### config.mk
export PLATFORM = ihp-sg13g2
export DESIGN_NAME = inst_fetch_unit
export DESIGN_NICKNAME = d
export VERILOG_FILES = /design/src/rtl/fetch_pkg.sv /design/src/rtl/fetch_fifo.sv /design/src/rtl/inst_fetch_unit.sv
export SDC_FILE = /design/constraint.sdc
export NUM_CORES = 1
export LEC_CHECK = 0
export BUFFER_PORTS_ARGS = -buffer_cell sg13g2_buf_2
export CAP_MARGIN = 20
export CORE_MARGIN = 24
export CORE_UTILIZATION = 35
export DETAILED_ROUTE_END_ITERATION = 8
export GPL_TIMING_DRIVEN = 0
export RECOVER_POWER = 25
export SLEW_MARGIN = 10
export SYNTH_ARGS = -nofsm -noshare
export SYNTH_HDL_FRONTEND = slang
export SYNTH_HIERARCHICAL = 1
export SYNTH_SLANG_ARGS = --single-unit
export TNS_END_PERCENT = 1
### constraint.sdc
create_clock -name clk_i -period 2.67 [get_ports clk_i]
set_input_delay 0.1335 -clock clk_i [delete_from_list [all_inputs] [get_ports clk_i]]
set_output_delay 0.1335 -clock clk_i [all_outputs]
set_load 0.01 [all_outputs]
### src/rtl/fetch_pkg.sv
// Shared types and constants for the instruction fetch slice.
package fetch_pkg;

   localparam int IMEM_AW = 13;
   localparam int XLEN    = 32;

   localparam logic [IMEM_AW-1:0] PC_STEP = 13'd4;

   typedef struct packed {
      logic [IMEM_AW-1:0] pc;
      logic [XLEN-1:0]    instr;
   } fetch_entry_t;

   // Redirect targets are word addresses; the low byte-offset bits are dropped.
   function automatic logic [IMEM_AW-1:0] word_align(input logic [IMEM_AW-1:0] pc);
      return {pc[IMEM_AW-1:2], 2'b00};
   endfunction

endpackage

### src/rtl/fetch_fifo.sv
// Prefetch FIFO of {pc, instr} entries with synchronous flush and async reset.
module fetch_fifo
   import fetch_pkg::*;
#(
   parameter int DEPTH = 4
) (
   input  logic         clk,
   input  logic         rst,
   input  logic         flush,
   input  logic         push,
   input  logic         pop,
   input  fetch_entry_t wdata,
   output fetch_entry_t rdata,
   output logic         full,
   output logic         empty
);

   localparam int AW = $clog2(DEPTH);
   localparam int CW = $clog2(DEPTH) + 1;

   fetch_entry_t        mem [DEPTH];
   fetch_entry_t        hold;
   fetch_entry_t        head;
   logic [AW-1:0]       rd_ptr;
   logic [AW-1:0]       wr_ptr;
   logic [CW-1:0]       count;
   logic                pop_ok;
   logic                push_ok;

   assign empty   = (count == '0);
   assign full    = (count == CW'(DEPTH));
   assign pop_ok  = pop & ~empty;
   assign push_ok = push & (~full | pop_ok);

   // When empty the head shows the last value seen, so decode never sees stale storage.
   assign head  = empty ? hold : mem[rd_ptr];
   assign rdata = head;

   always_ff @(posedge clk) begin
      if (push_ok && !flush)
         mem[wr_ptr] <= wdata;
   end

   always_ff @(posedge clk or posedge rst) begin
      if (rst) begin
         rd_ptr <= '0;
         wr_ptr <= '0;
         count  <= '0;
         hold   <= '0;
      end else begin
         hold <= head;
         if (flush) begin
            rd_ptr <= '0;
            wr_ptr <= '0;
            count  <= '0;
         end else begin
            if (push_ok)
               wr_ptr <= wr_ptr + AW'(1);
            if (pop_ok)
               rd_ptr <= rd_ptr + AW'(1);
            case ({push_ok, pop_ok})
               2'b10:   count <= count + CW'(1);
               2'b01:   count <= count - CW'(1);
               default: count <= count;
            endcase
         end
      end
   end

endmodule

### src/rtl/inst_fetch_unit.sv
// Fetch PC, imem request and prefetch buffering toward decode.
// Optional INST_FETCH_PERF_EN adds push and redirect counters.
module inst_fetch_unit
   import fetch_pkg::*;
#(
   parameter int                 DEPTH    = 4,
   parameter logic [IMEM_AW-1:0] RESET_PC = 13'h0000
) (
   input  logic               clk_i,
   input  logic               rst_i,
   output logic [IMEM_AW-1:0] imem_addr_o,
   input  logic [XLEN-1:0]    imem_data_i,
   input  logic               redirect_i,
   input  logic [IMEM_AW-1:0] redirect_pc_i,
   output logic               instr_valid_o,
   input  logic               instr_ready_i,
   output logic [XLEN-1:0]    instr_o,
   output logic [IMEM_AW-1:0] instr_pc_o
`ifdef INST_FETCH_PERF_EN
   ,
   output logic [31:0]        fetch_cnt_o,
   output logic [31:0]        redirect_cnt_o
`endif
);

   logic [IMEM_AW-1:0] fetch_pc;
   logic               push;
   logic               pop;
   logic               full;
   logic               empty;
   fetch_entry_t       wr_entry;
   fetch_entry_t       head;

   assign imem_addr_o   = fetch_pc;
   assign instr_valid_o = ~empty;
   assign instr_o       = head.instr;
   assign instr_pc_o    = head.pc;

   assign pop  = instr_valid_o & instr_ready_i;
   // A full buffer can still take a word when decode frees a slot this cycle.
   assign push = ~redirect_i & (~full | pop);

   assign wr_entry.pc    = fetch_pc;
   assign wr_entry.instr = imem_data_i;

   fetch_fifo #(
      .DEPTH (DEPTH)
   ) u_fifo (
      .clk   (clk_i),
      .rst   (rst_i),
      .flush (redirect_i),
      .push  (push),
      .pop   (pop),
      .wdata (wr_entry),
      .rdata (head),
      .full  (full),
      .empty (empty)
   );

   always_ff @(posedge clk_i or posedge rst_i) begin
      if (rst_i)
         fetch_pc <= RESET_PC;
      else if (redirect_i)
         fetch_pc <= word_align(redirect_pc_i);
      else if (push)
         fetch_pc <= fetch_pc + PC_STEP;
   end

`ifdef INST_FETCH_PERF_EN
   always_ff @(posedge clk_i or posedge rst_i) begin
      if (rst_i) begin
         fetch_cnt_o    <= '0;
         redirect_cnt_o <= '0;
      end else begin
         if (push)
            fetch_cnt_o <= fetch_cnt_o + 32'd1;
         if (redirect_i)
            redirect_cnt_o <= redirect_cnt_o + 32'd1;
      end
   end
`endif

endmodule

; After elaboration in Yosys (flattened, before gate mapping)
; Memory sizes are Yosys's and may differ from the RTL's.
; Index checks and enable logic that the tools add are counted.
[op_classes]
n_addsub = 5
reduce_logical = 7
bitwise = 9
n_mux = 11
eq_ne = 3
[op_table]
columns = operator, n
row1 = 45-bit two-way mux, 1
row2 = 13-bit two-way mux, 2
row3 = 13-bit by 3-bit adder with 13-bit output (second input constant), 1
row4 = 2-bit two-way mux, 4
row5 = 3-bit one-hot mux with 2 select lines, 1
row6 = 2-bit nonzero test, 3
row7 = 2-bit by 1-bit adder with 2-bit output (second input constant), 2
row8 = 1-bit bitwise AND, 4
row9 = 3-bit by 1-bit adder with 3-bit output (second input constant), 1
row10 = 3-bit equality test (second input constant), 1
row11 = 3-bit logical NOT, 1
row12 = 3-bit two-way mux, 1
row13 = 1-bit inverter, 3
row14 = 3-bit nonzero test, 1
row15 = 3-bit by 1-bit subtractor with 3-bit output (second input constant), 1
row16 = 2-bit by 1-bit equality test with 1-bit output (second input constant), 1
row17 = 2-bit equality test (second input constant), 1
row18 = 1-bit two-way mux, 2
row19 = 1-bit OR, 2
row20 = 1-bit logical AND, 1
row21 = 1-bit logical NOT, 1
[totals]
memories = 1
register_bits = 65
mem_bits_rw = 180
input_bits = 49
[memory_table]
columns = memory, words, width, rd, rd_ports_with_merged_regs, wr, line_no
row1 = u_fifo.mem, 4, 45, 1, 0, 1, fetch_fifo.sv:21  ; fetch_entry_t mem [DEPTH];

; Depth between registers and ports, before layout
; Gate-level depths: netlist of run 1.
[logic_depth]
depth_word = 9
mapped_depth = 12
mapped_depth_nobuf = 7

; Hierarchy
; The synthesis of run 1 kept the hierarchy.
[modules_own_cells]
columns = module, cells_each, area_per_inst_um2, n_inst
row1 = fetch_fifo, 592, 18809.8, 1
row2 = inst_fetch_unit, 90, 1277.3, 1

; Least setup slack after synthesis of run 1
; Ideal clock, no wire load.
[synth_timing]
path_type = reg-to-reg
startpoint = register u_fifo.count[1]
endpoint = memory u_fifo/mem[0][38] (netlist name)
slack_ps = 1047
setup_ps = 123
t_required_ps = 2547
stages_incl_launch_ff = 13
arrival_ps = 1500
cell_sequence = dfrbpq_1 > buf_16 > nor3_2 > buf_1 > nand2b_2 > inv_1 > buf_8 > nand3b_1 > buf_4 > and4_1 > buf_8 > buf_16 > mux2_1
[synth_between]
elab_chain_cells = 9
[synth_rtl]
columns = element, line_no
row1 = start: declaration, fetch_fifo.sv:26  ; logic [CW-1:0] count;
row2 = start signal: assignment, fetch_fifo.sv:62  ; 2'b10: count <= count + CW'(1);
row3 = start signal: assignment, fetch_fifo.sv:63  ; 2'b01: count <= count - CW'(1);
row4 = start signal: assignment, fetch_fifo.sv:64  ; default: count <= count;
row5 = 3-bit logical NOT (*), fetch_fifo.sv:30  ; assign empty = (count == '0);
row6 = named net empty, inst_fetch_unit.sv:30  ; logic empty;
row7 = 1-bit inverter (*), inst_fetch_unit.sv:35  ; assign instr_valid_o = ~empty;
row8 = 1-bit bitwise AND (*), inst_fetch_unit.sv:39  ; assign pop = instr_valid_o & instr_ready_i;
row9 = named net pop, inst_fetch_unit.sv:28  ; logic pop;
row10 = 1-bit OR / 1-bit bitwise AND (equally long branches), "inst_fetch_unit.sv:41, fetch_fifo.sv:32"
row11 = 1-bit bitwise AND / 1-bit OR (equally long branches), "inst_fetch_unit.sv:41, fetch_fifo.sv:33"
row12 = 1-bit bitwise AND (*), fetch_fifo.sv:33  ; assign push_ok = push & (~full | pop_ok);
row13 = 1-bit logical AND (*), fetch_fifo.sv:40  ; if (push_ok && !flush)
row14 = 1-bit two-way mux (*), fetch_fifo.sv:40
row15 = 1-bit two-way mux (not written as such) (*), fetch_fifo.sv:41  ; mem[wr_ptr] <= wdata;
row16 = end: declaration, fetch_fifo.sv:21
; Mark *: on every way through the listed nets, which the timed path passes. The rest lies on a longest branch.

; Worst setup path after layout of run 1
[layout_timing]
startpoint = register u_fifo.count[2]
endpoint = memory u_fifo/mem[1][37] (netlist name)
; The elaborated chain is that of the path after synthesis.

==> reports/results.ini, run 1 <==
[yosys]
ys_top_cells_by_count=243 x dfrbpq_1, 220 x mux2_1, 45 x mux4_1
synth_cell_type_count=37
ys_seq_area_frac=0.593
synth.avg_cell_area_um2=29.5
synthCells=682
synthSimpleGateAreaFrac=0.0353
synthXorXnorAreaFrac=0.00361
netlist.area_leader.share=0.593
synth_comb_area_leader=multiplexers
synth_top_flop_cell=dfrbpq_1
synth_warnings=4
synth-compound-area-share=0.0140
synthMuxAreaShare=0.290
ys_top_cells_by_area=dfrbpq_1 59%, mux2_1 20%, mux4_1 8.5%
synth-seq-cells=243
yosys.cell_count.top_type=dfrbpq_1
post-synth-top-area-cell=dfrbpq_1
synthesis.area_mm2=0.0201

[sta]
holdWs_ns=0.0417
fmax_mhz=415
min_period_ns=2.41
final_hold_viol_count=0
relSlewSlack=0.826
setup_ws_ns=0.259
worst_pin_slew_ns=0.436
clock_skew_ns=0.00863
finalSetupViolCount=0
drv_fanout=0
slew_viol_final=0
fin_crit_sh=0.903
rsz0062_at_grt=no

[route]
num_vias=6268
drt_iter0_drc=226
ant_nets=0
vias_per_cell=5.82
drt-wirelength-per-cell_um=33.2
firstDrtPassIters=4
route.detailed.drc=0
postRouteWirelength_mm=35.8

[pwr]
power.share.clock=0.272
pwr-share-comb=0.143
p_total_mw=11.5
p_sw_mw=2.02
switching_share=0.176
ir_drop_mv=7.02
p_leak_nw=2160
power.internal_mw=9.44
p_seq_frac=0.585
power.density_mw_per_mm2=466

[cells_and_area]
fin_area_mm2=0.0246
drive_above_1_share=0.184
fin_cells=1077
antenna_cells=0
finalNetCount=1126
syn2layout_area_growth_pct=22.4

[setup_path]
reg2reg_from=u_fifo/count[2]$_DFFE_PP0P_
crit_type=reg2reg
slowest_stage=buf_2
worstPathArrival_ns=2.58
start_kind=register
reg2reg_slack_ns=0.26
slowest_delay_ns=0.21
worstPathRequired_ns=2.84
worstPathMaxFanout=8
reg2reg_depth=16
crit_chain=buf_16 > nor3_2 > buf_1 > buf_2 > nand2b_2 > inv_1 > buf_8 > buf_1 > nand3b_1 > buf_4 > nand4_1 > buf_8 > buf_4 > buf_16 > buf_2 > mux2_1
worstReg2RegEnd=u_fifo/mem[1][37]$_DFFE_PP_
end_kind=register

[placed_design]
place.gp.congestion=0.482
placed_cell_area_mm2=0.0228
io_buffers=103
place_hpwl_mm=26.9
placed_cells=1031
pre_cts_ws_ns=-0.310

[grt]
grt_max_degree=9
overflow=0
antenna_found_initial=0
grt_pass1_vias=7163
grt_pass1_wl_mm=53.8
grt_usage=0.0575

[clock_network]
cts_buffers=40
clock-sinks=243
cts_root_buf=buf_8
clkTransAtPathRegs_ns=0.03
postCtsSetupBuffers=0
clockBufferDepth=3
htreeDepth=3
cts_tree=built
clk_latency_ns=0.29

[hold_path]
min_from=redirect_pc_i[9]
hold_class=in2reg
holdPathEnd=imem_addr_o[9]$_DFFE_PP0P_
holdPathStages=3

[floorplan]
die_height_um=288
die_w_um=288
dieArea_mm2=0.0827
initial_utilization=0.358
core.rowCount=62
core_mm2=0.0561
n_tap_cell=0
io_pins=108

[run]
cap_violations=0

[run_status]
run_status=completed

## worst max-delay path: cells and delay by family (launching register included)
family	cells	cell delay (ns)
simple gates	4	0.47
flops	1	0.20
buf+inv	11	1.42
mux	1	0.20
## metal layers
metal / vias to the layer above / GRT usage / wire (µm)
Metal5: - / 0 / 0
Metal4: 0 / 0.000469 / 386
Metal3: 63 / 0.0997 / 16900
Metal2: 2853 / 0.133 / 18500
Metal1: 3352 / - / -
## kinds of logic after synthesis
kind of cell,Yosys count
muxes,271
buffers and inverters,60
xor gates and xnor gates,5
other,2
AOI/OAI and AO/OA,28
DFF,243
and+or+nand+nor,73
## how the worst max path moves through the flow
stage	slack, ns	end	from
after floorplan	1.05	u_fifo/mem[0][38]$_DFFE_PP_	u_fifo/count[1]$_DFFE_PP0P_
after global placement	0.67	u_fifo/hold[16]$_DFF_PP0_	rst_i
after detailed placement	-0.31	u_fifo/mem[1][37]$_DFFE_PP_	u_fifo/count[2]$_DFFE_PP0P_
after CTS	0.02	u_fifo/mem[1][22]$_DFFE_PP_	u_fifo/count[2]$_DFFE_PP0P_
after global routing	0.06	instr_o[29]	u_fifo/rd_ptr[0]$_DFFE_PP0P_
final	0.26	u_fifo/mem[1][37]$_DFFE_PP_	u_fifo/count[2]$_DFFE_PP0P_
## final cells by class
type | count | area [µm²]
Buffer | 49 | 1190
Clock buffer | 42 | 1710
Fill cell | 3159 | 31500
Inverter | 11 | 59.9
Multi-Input combinational cell | 377 | 6890
Sequential cell | 243 | 11900
Tie cell | 190 | 1380
Timing Repair Buffer | 165 | 1460
## power groups by stage
stage	combinational, mW	sequential [mW]	clock [mW]
floorplan	1.12	6.65	0
global placement	1.60	6.76	0
detailed placement	1.67	6.75	0
CTS	1.69	6.72	3.16
global route	1.81	6.79	3.30
finish	1.64	6.70	3.12
## state kept, by name, indices dropped and copies added (netlist names)
register       cells
imem_addr_o       11
u_fifo/wr_ptr      2
u_fifo/rd_ptr      2
u_fifo/mem       180
u_fifo/hold       45
u_fifo/count       3
## repair_timing
| action | CTS | global route |
|---|---|---|
| endpoints found under the hold margin | 4 | 0 |
| endpoints found under the setup margin | 128 | 128 |
| resized for setup | 6 | 19 |
| hold buffers | 4 | 0 |
## stage by stage
| step | setup TNS [ns] | util |
|---|---|---|
| finish | 0 | 0.438 |
| global route | 0 | 0.438 |
| CTS | 0 | 0.438 |
| detailed placement | -30.41 | 0.406 |
| global placement | 0 | 0.399 |
| floorplan | 0 | - |
## placed cells by master (no fill, tap or decap), drive strengths merged, types with 3 or more instances in the layout
master       count
nand4            6
a21o             5
a21oi            9
mux2           226
mux4            45
tielo           10
nand3           12
o21ai           11
buf            252
nand2           10
nor2b            7
xnor2            4
and3             3
nor2             9
nor3             6
dfrbpq         243
dlygate4sd3      4
tiehi          180
or4              4
nand2b           8
inv             11
Note: power is estimated with default switching activity, not from simulation.
==> run 2, diff against run 1 <==
--- a/config.mk
+++ b/config.mk
@@ -7,6 +7,7 @@
 export LEC_CHECK = 0
 export BUFFER_PORTS_ARGS = -buffer_cell sg13g2_buf_2
 export CAP_MARGIN = 20
+export CORE_ASPECT_RATIO = 1.4
 export CORE_MARGIN = 24
 export CORE_UTILIZATION = 35
 export DETAILED_ROUTE_END_ITERATION = 8
==> constraint.sdc (replaced) <==
create_clock -name clk_i -period 2.67 [get_ports clk_i]
set_input_delay 0.534 -clock clk_i [delete_from_list [all_inputs] [get_ports clk_i]]
set_output_delay 0.534 -clock clk_i [all_outputs]
set_load 0.01 [all_outputs]
==> reports/results.ini, run 2 (same netlist as run 1, synthesis figures left out) <==
[run_status]
run_status=completed

[placed_design]
placed_cells=1031
io_buffers=103
placed_cell_area_mm2=0.0228
place_hpwl_mm=27.5
place.gp.congestion=0.474

[clock_network]
clockBufferDepth=3
clkTransAtPathRegs_ns=0.02
clk_latency_ns=0.26
cts_tree=built
cts_root_buf=buf_16
postCtsSetupBuffers=0
hold_buffers=0
ctsResizeCount=9
clock-sinks=243
htreeDepth=3
cts_buffers=40

[cells_and_area]
fin_area_mm2=0.0247
mostFrequentLayoutCell=dfrbpq_1
fin_cells=1073
final_cell_mix=243 x dfrbpq_1, 220 x mux2_1, 180 x tiehi, 117 x buf_2, 60 x buf_16
finalNetCount=1122
syn2layout_area_growth_pct=23.2
antenna_cells=0
largest_register_ffs=180
largest-register=u_fifo/mem
drive_above_1_share=0.192

[setup_path]
reg2reg_depth=16
start_kind=register
worstPathArrival_ns=2.55
crit_chain=buf_16 > nor3_2 > buf_1 > buf_2 > nand2b_2 > inv_1 > buf_8 > buf_1 > nand3b_1 > buf_4 > and4_1 > buf_8 > buf_4 > buf_16 > buf_2 > mux2_1
crit_type=reg2reg
worstPathMaxFanout=8
end_kind=register
slowest_stage=dfrbpq_1
slowest_delay_ns=0.21
worstPathRequired_ns=2.80

[grt]
grt_pass1_wl_mm=54.5
antenna_found_initial=0
grt_max_degree=9
grt_usage=0.0580
grt_pass1_vias=6986
overflow=0

[route]
wl_metal2_mm=21.2
postRouteWirelength_mm=36.6
ant_nets=0
route.detailed.drc=0
num_vias=6237
firstDrtPassIters=4
vias_per_cell=5.81
metal3_wirelength_mm=15.3
drt_iter0_drc=191
dr_wl_metal4_um=68
drt-wirelength-per-cell_um=34.1

[sta]
worst_pin_slew_ns=0.453
clock_skew_ns=0.00938
holdWs_ns=0.314
fin_crit_sh=0.905
rsz0062_at_grt=no
fmax_mhz=414
slew_viol_final=0
finalSetupViolCount=0
drv_fanout=0
final_hold_viol_count=0
min_period_ns=2.42
relSlewSlack=0.819

[floorplan]
die_height_um=331
core_mm2=0.0565
io_pins=108
initial_utilization=0.355
dieArea_mm2=0.0830
die_w_um=250
core.rowCount=74
n_tap_cell=0

[hold_path]
hold_class=reg2reg
holdPathStages=1

[pwr]
ir_drop_mv=5.31
power.density_mw_per_mm2=476
p_leak_nw=2190

[run]
cap_violations=0

-- run 2: metal layers --
layer | GRT usage | part of all wire
Metal2 | 0.149 | 0.58
Metal3 | 0.0884 | 0.42
Metal4 | 0 | 0.0019
Metal5 | 0 | 0
-- run 2: layout make-up --
| cell class | instances | area (µm²) |
|---|---|---|
| Tie cell | 190 | 1380 |
| Sequential cell | 243 | 11900 |
| Clock buffer | 42 | 1910 |
| Inverter | 11 | 59.9 |
| Fill cell | 3171 | 31800 |
| Multi-Input combinational cell | 377 | 6890 |
| Buffer | 49 | 1210 |
| Timing Repair Buffer | 161 | 1400 |
-- run 2: through the flow --
stage                     setup slack [ns]  TNS (ns)  utilization  total power [mW]
after floorplan                       1.02         0            -              7.76
after global placement               0.109         0        0.396              8.36
after detailed placement            -0.359    -38.89        0.403              8.44
after CTS                          0.00420         0        0.437              11.9
after global routing                0.0650         0        0.438              12.2
final                                0.254         0        0.438              11.8
-- run 2: report_power, final --
group	switching (mW)	internal [mW]
registers	0.315	6.40
logic	0.632	1.00
clock network	1.13	2.29
total	2.08	9.69
-- run 2: worst paths after layout --
check                                       startpoint                     endpoint  slack [ns]
max in group asynchronous                        rst_i  u_fifo/count[2]$_DFFE_PP0P_        1.21
min in group asynchronous                        rst_i   imem_addr_o[5]$_DFFE_PP0P_        0.58
setup / recovery           u_fifo/count[1]$_DFFE_PP0P_  u_fifo/mem[0][21]$_DFFE_PP_        0.25
hold reg to reg            u_fifo/mem[3][43]$_DFFE_PP_  u_fifo/mem[3][43]$_DFFE_PP_        0.31
hold / removal             u_fifo/mem[3][43]$_DFFE_PP_  u_fifo/mem[3][43]$_DFFE_PP_        0.31
setup reg to reg           u_fifo/count[1]$_DFFE_PP0P_  u_fifo/mem[0][21]$_DFFE_PP_        0.25
-- run 2: critical path, delay by kind of cell, from the launching register on --
| family | cells | cell delay [ns] |
|---|---|---|
| multiplexers | 1 | 0.20 |
| flip-flops | 1 | 0.21 |
| AND/OR/NAND/NOR | 4 | 0.53 |
| buffers and inverters | 11 | 1.36 |
==> run 3, diff against run 2 <==
--- a/config.mk
+++ b/config.mk
@@ -5,13 +5,14 @@
 export SDC_FILE = /design/constraint.sdc
 export NUM_CORES = 1
 export LEC_CHECK = 0
-export BUFFER_PORTS_ARGS = -buffer_cell sg13g2_buf_2
-export CAP_MARGIN = 20
+export CAP_MARGIN = 0
 export CORE_ASPECT_RATIO = 1.4
 export CORE_MARGIN = 24
 export CORE_UTILIZATION = 35
 export DETAILED_ROUTE_END_ITERATION = 8
+export DONT_BUFFER_PORTS = 1
 export GPL_TIMING_DRIVEN = 0
+export PLACE_DENSITY_LB_ADDON = 0.2
 export RECOVER_POWER = 25
 export SLEW_MARGIN = 10
 export SYNTH_ARGS = -nofsm -noshare
==> reports/results.ini, run 3 (same netlist as run 1, synthesis figures left out) <==
[sta]
clock_skew_ns=0.00430
setup_ws_ns=0.194
slew_viol_final=0
relSlewSlack=0.809
drv_fanout=0
rsz0062_at_grt=no
fin_crit_sh=0.927
final_hold_viol_count=0
finalSetupViolCount=0
worst_pin_slew_ns=0.478
fmax_mhz=404
min_period_ns=2.48

[grt]
grt_max_degree=10
antenna_found_initial=2
grt_pass1_vias=6560
grt_pass1_wl_mm=54.3
grt_usage=0.0590
overflow=0

[pwr]
ir_drop_mv=4.33
p_sw_mw=1.99
p_leak_nw=2230
p_total_mw=11.5
power.density_mw_per_mm2=483
switching_share=0.173
power.share.clock=0.297
power.internal_mw=9.50
pwr-share-comb=0.119
p_seq_frac=0.584

[setup_path]
crit_chain=buf_16 > nor3_2 > buf_1 > nand2b_2 > inv_1 > buf_8 > buf_1 > nand3b_1 > buf_4 > and4_1 > buf_8 > buf_2 > buf_16 > buf_1 > mux2_1
slowest_delay_ns=0.26
worstPathMaxFanout=8
slowest_stage=buf_1
crit_type=reg2reg
reg2reg_depth=15
reg2reg_slack_ns=0.19
reg2reg_from=u_fifo/count[1]$_DFFE_PP0P_
worstReg2RegEnd=u_fifo/mem[0][41]$_DFFE_PP_
start_kind=register
end_kind=register
path_common_cell=buf_1
worstPathRequired_ns=2.80
worstPathArrival_ns=2.61

[clock_network]
cts_buffers=40
clock-sinks=243
clk_latency_ns=0.26
cts_root_buf=buf_16
cts_tree=built
clkTransAtPathRegs_ns=0.02
clockBufferDepth=3
hold_buffers=0
postCtsSetupBuffers=0
htreeDepth=3

[cells_and_area]
finalNetCount=1018
largest_register_ffs=180
mostFrequentLayoutCell=dfrbpq_1
antenna_cells=0
drive_above_1_share=0.106
final_cell_mix=243 x dfrbpq_1, 220 x mux2_1, 180 x tiehi, 60 x buf_16, 57 x buf_1
n_fill_cell=3209
syn2layout_area_growth_pct=18.4
largest-register=u_fifo/mem

[route]
firstDrtPassIters=4
vias_per_cell=6.09
route.detailed.drc=0
num_vias=5900
drt_iter0_drc=239
drt-wirelength-per-cell_um=38.0
postRouteWirelength_mm=36.8
ant_nets=0

[hold_path]
holdPathEnd=u_fifo/mem[3][27]$_DFFE_PP_
min_from=u_fifo/mem[3][27]$_DFFE_PP_
hold_class=reg2reg
holdPathStages=1

[run_status]
run_status=completed

[placed_design]
pre_cts_ws_ns=-0.334
io_buffers=0
place.gp.congestion=0.474
place_hpwl_mm=27.5

[floorplan]
n_tap_cell=0
dieArea_mm2=0.0830
die_w_um=250
io_pins=108
initial_utilization=0.355
die_height_um=331
core_mm2=0.0565
core.rowCount=74

[run]
cap_violations=0

==> run 3: layer usage <==
metal / track usage / wire length [µm] / up-vias
Metal1: - / - / 3136
Metal2: 0.147 / 20500 / 2740
Metal3: 0.0938 / 16300 / 24
Metal4: 0 / 80 / 0
Metal5: 0 / 0 / -
==> run 3: critical path, delay by kind of cell, from the launching register on <==
| kind | cells | cell delay, ns |
|---|---|---|
| flops | 1 | 0.21 |
| simple gates | 4 | 0.54 |
| buf+inv | 10 | 1.38 |
| mux | 1 | 0.23 |
==> run 3: what timing repair did <==
item / CTS / global route
cloned: 0 / 0
resized for setup: 7 / 5
endpoints found under the setup margin: 117 / 28
==> run 3: how the worst max path moves through the flow <==
stage | cells past startpoint | slack (ns) | end | from
after global routing | 15 | 0.03 | u_fifo/mem[0][33]$_DFFE_PP_ | u_fifo/count[1]$_DFFE_PP0P_
after detailed placement | 13 | -0.33 | u_fifo/mem[2][10]$_DFFE_PP_ | redirect_i
after global placement | 1 | 0.15 | u_fifo/hold[22]$_DFF_PP0_ | rst_i
after floorplan | 1 | 1.02 | u_fifo/count[0]$_DFFE_PP0P_ | rst_i
final | 15 | 0.19 | u_fifo/mem[0][41]$_DFFE_PP_ | u_fifo/count[1]$_DFFE_PP0P_
after CTS | 7 | 0.07 | instr_pc_o[1] | u_fifo/rd_ptr[0]$_DFFE_PP0P_
==> run 3: power by group through the flow <==
stage	clock network, mW	logic (mW)	registers, mW
finish	3.42	1.37	6.71
global route	3.61	1.53	6.80
CTS	3.47	1.42	6.73
detailed placement	0	1.41	6.76
global placement	0	1.34	6.77
floorplan	0	1.12	6.65
==> run 3: area by class of cell <==
| class | instances | area (µm²) | area share |
|---|---|---|---|
| timing repair buffer | 57 | 435 | 0.0183 |
| buffer | 49 | 1210 | 0.0509 |
| inverter | 11 | 59.9 | 0.00252 |
| multi-input combinational | 377 | 6890 | 0.290 |
| clock buffer | 42 | 1910 | 0.0801 |
| tie | 190 | 1380 | 0.0580 |
| sequential | 243 | 11900 | 0.501 |
==> run 3: per-stage QoR <==
stage	util	hold slack, ns	setup TNS, ns	std cells	instance area (µm²)
after global placement	0.380	0.308	0	870	21500
final	0.421	0.314	0	969	23800
after floorplan	-	0.297	0	870	21500
after global routing	0.421	0.326	0	969	23800
after CTS	0.421	0.316	0	969	23800
after detailed placement	0.387	0.309	-25.82	927	21900
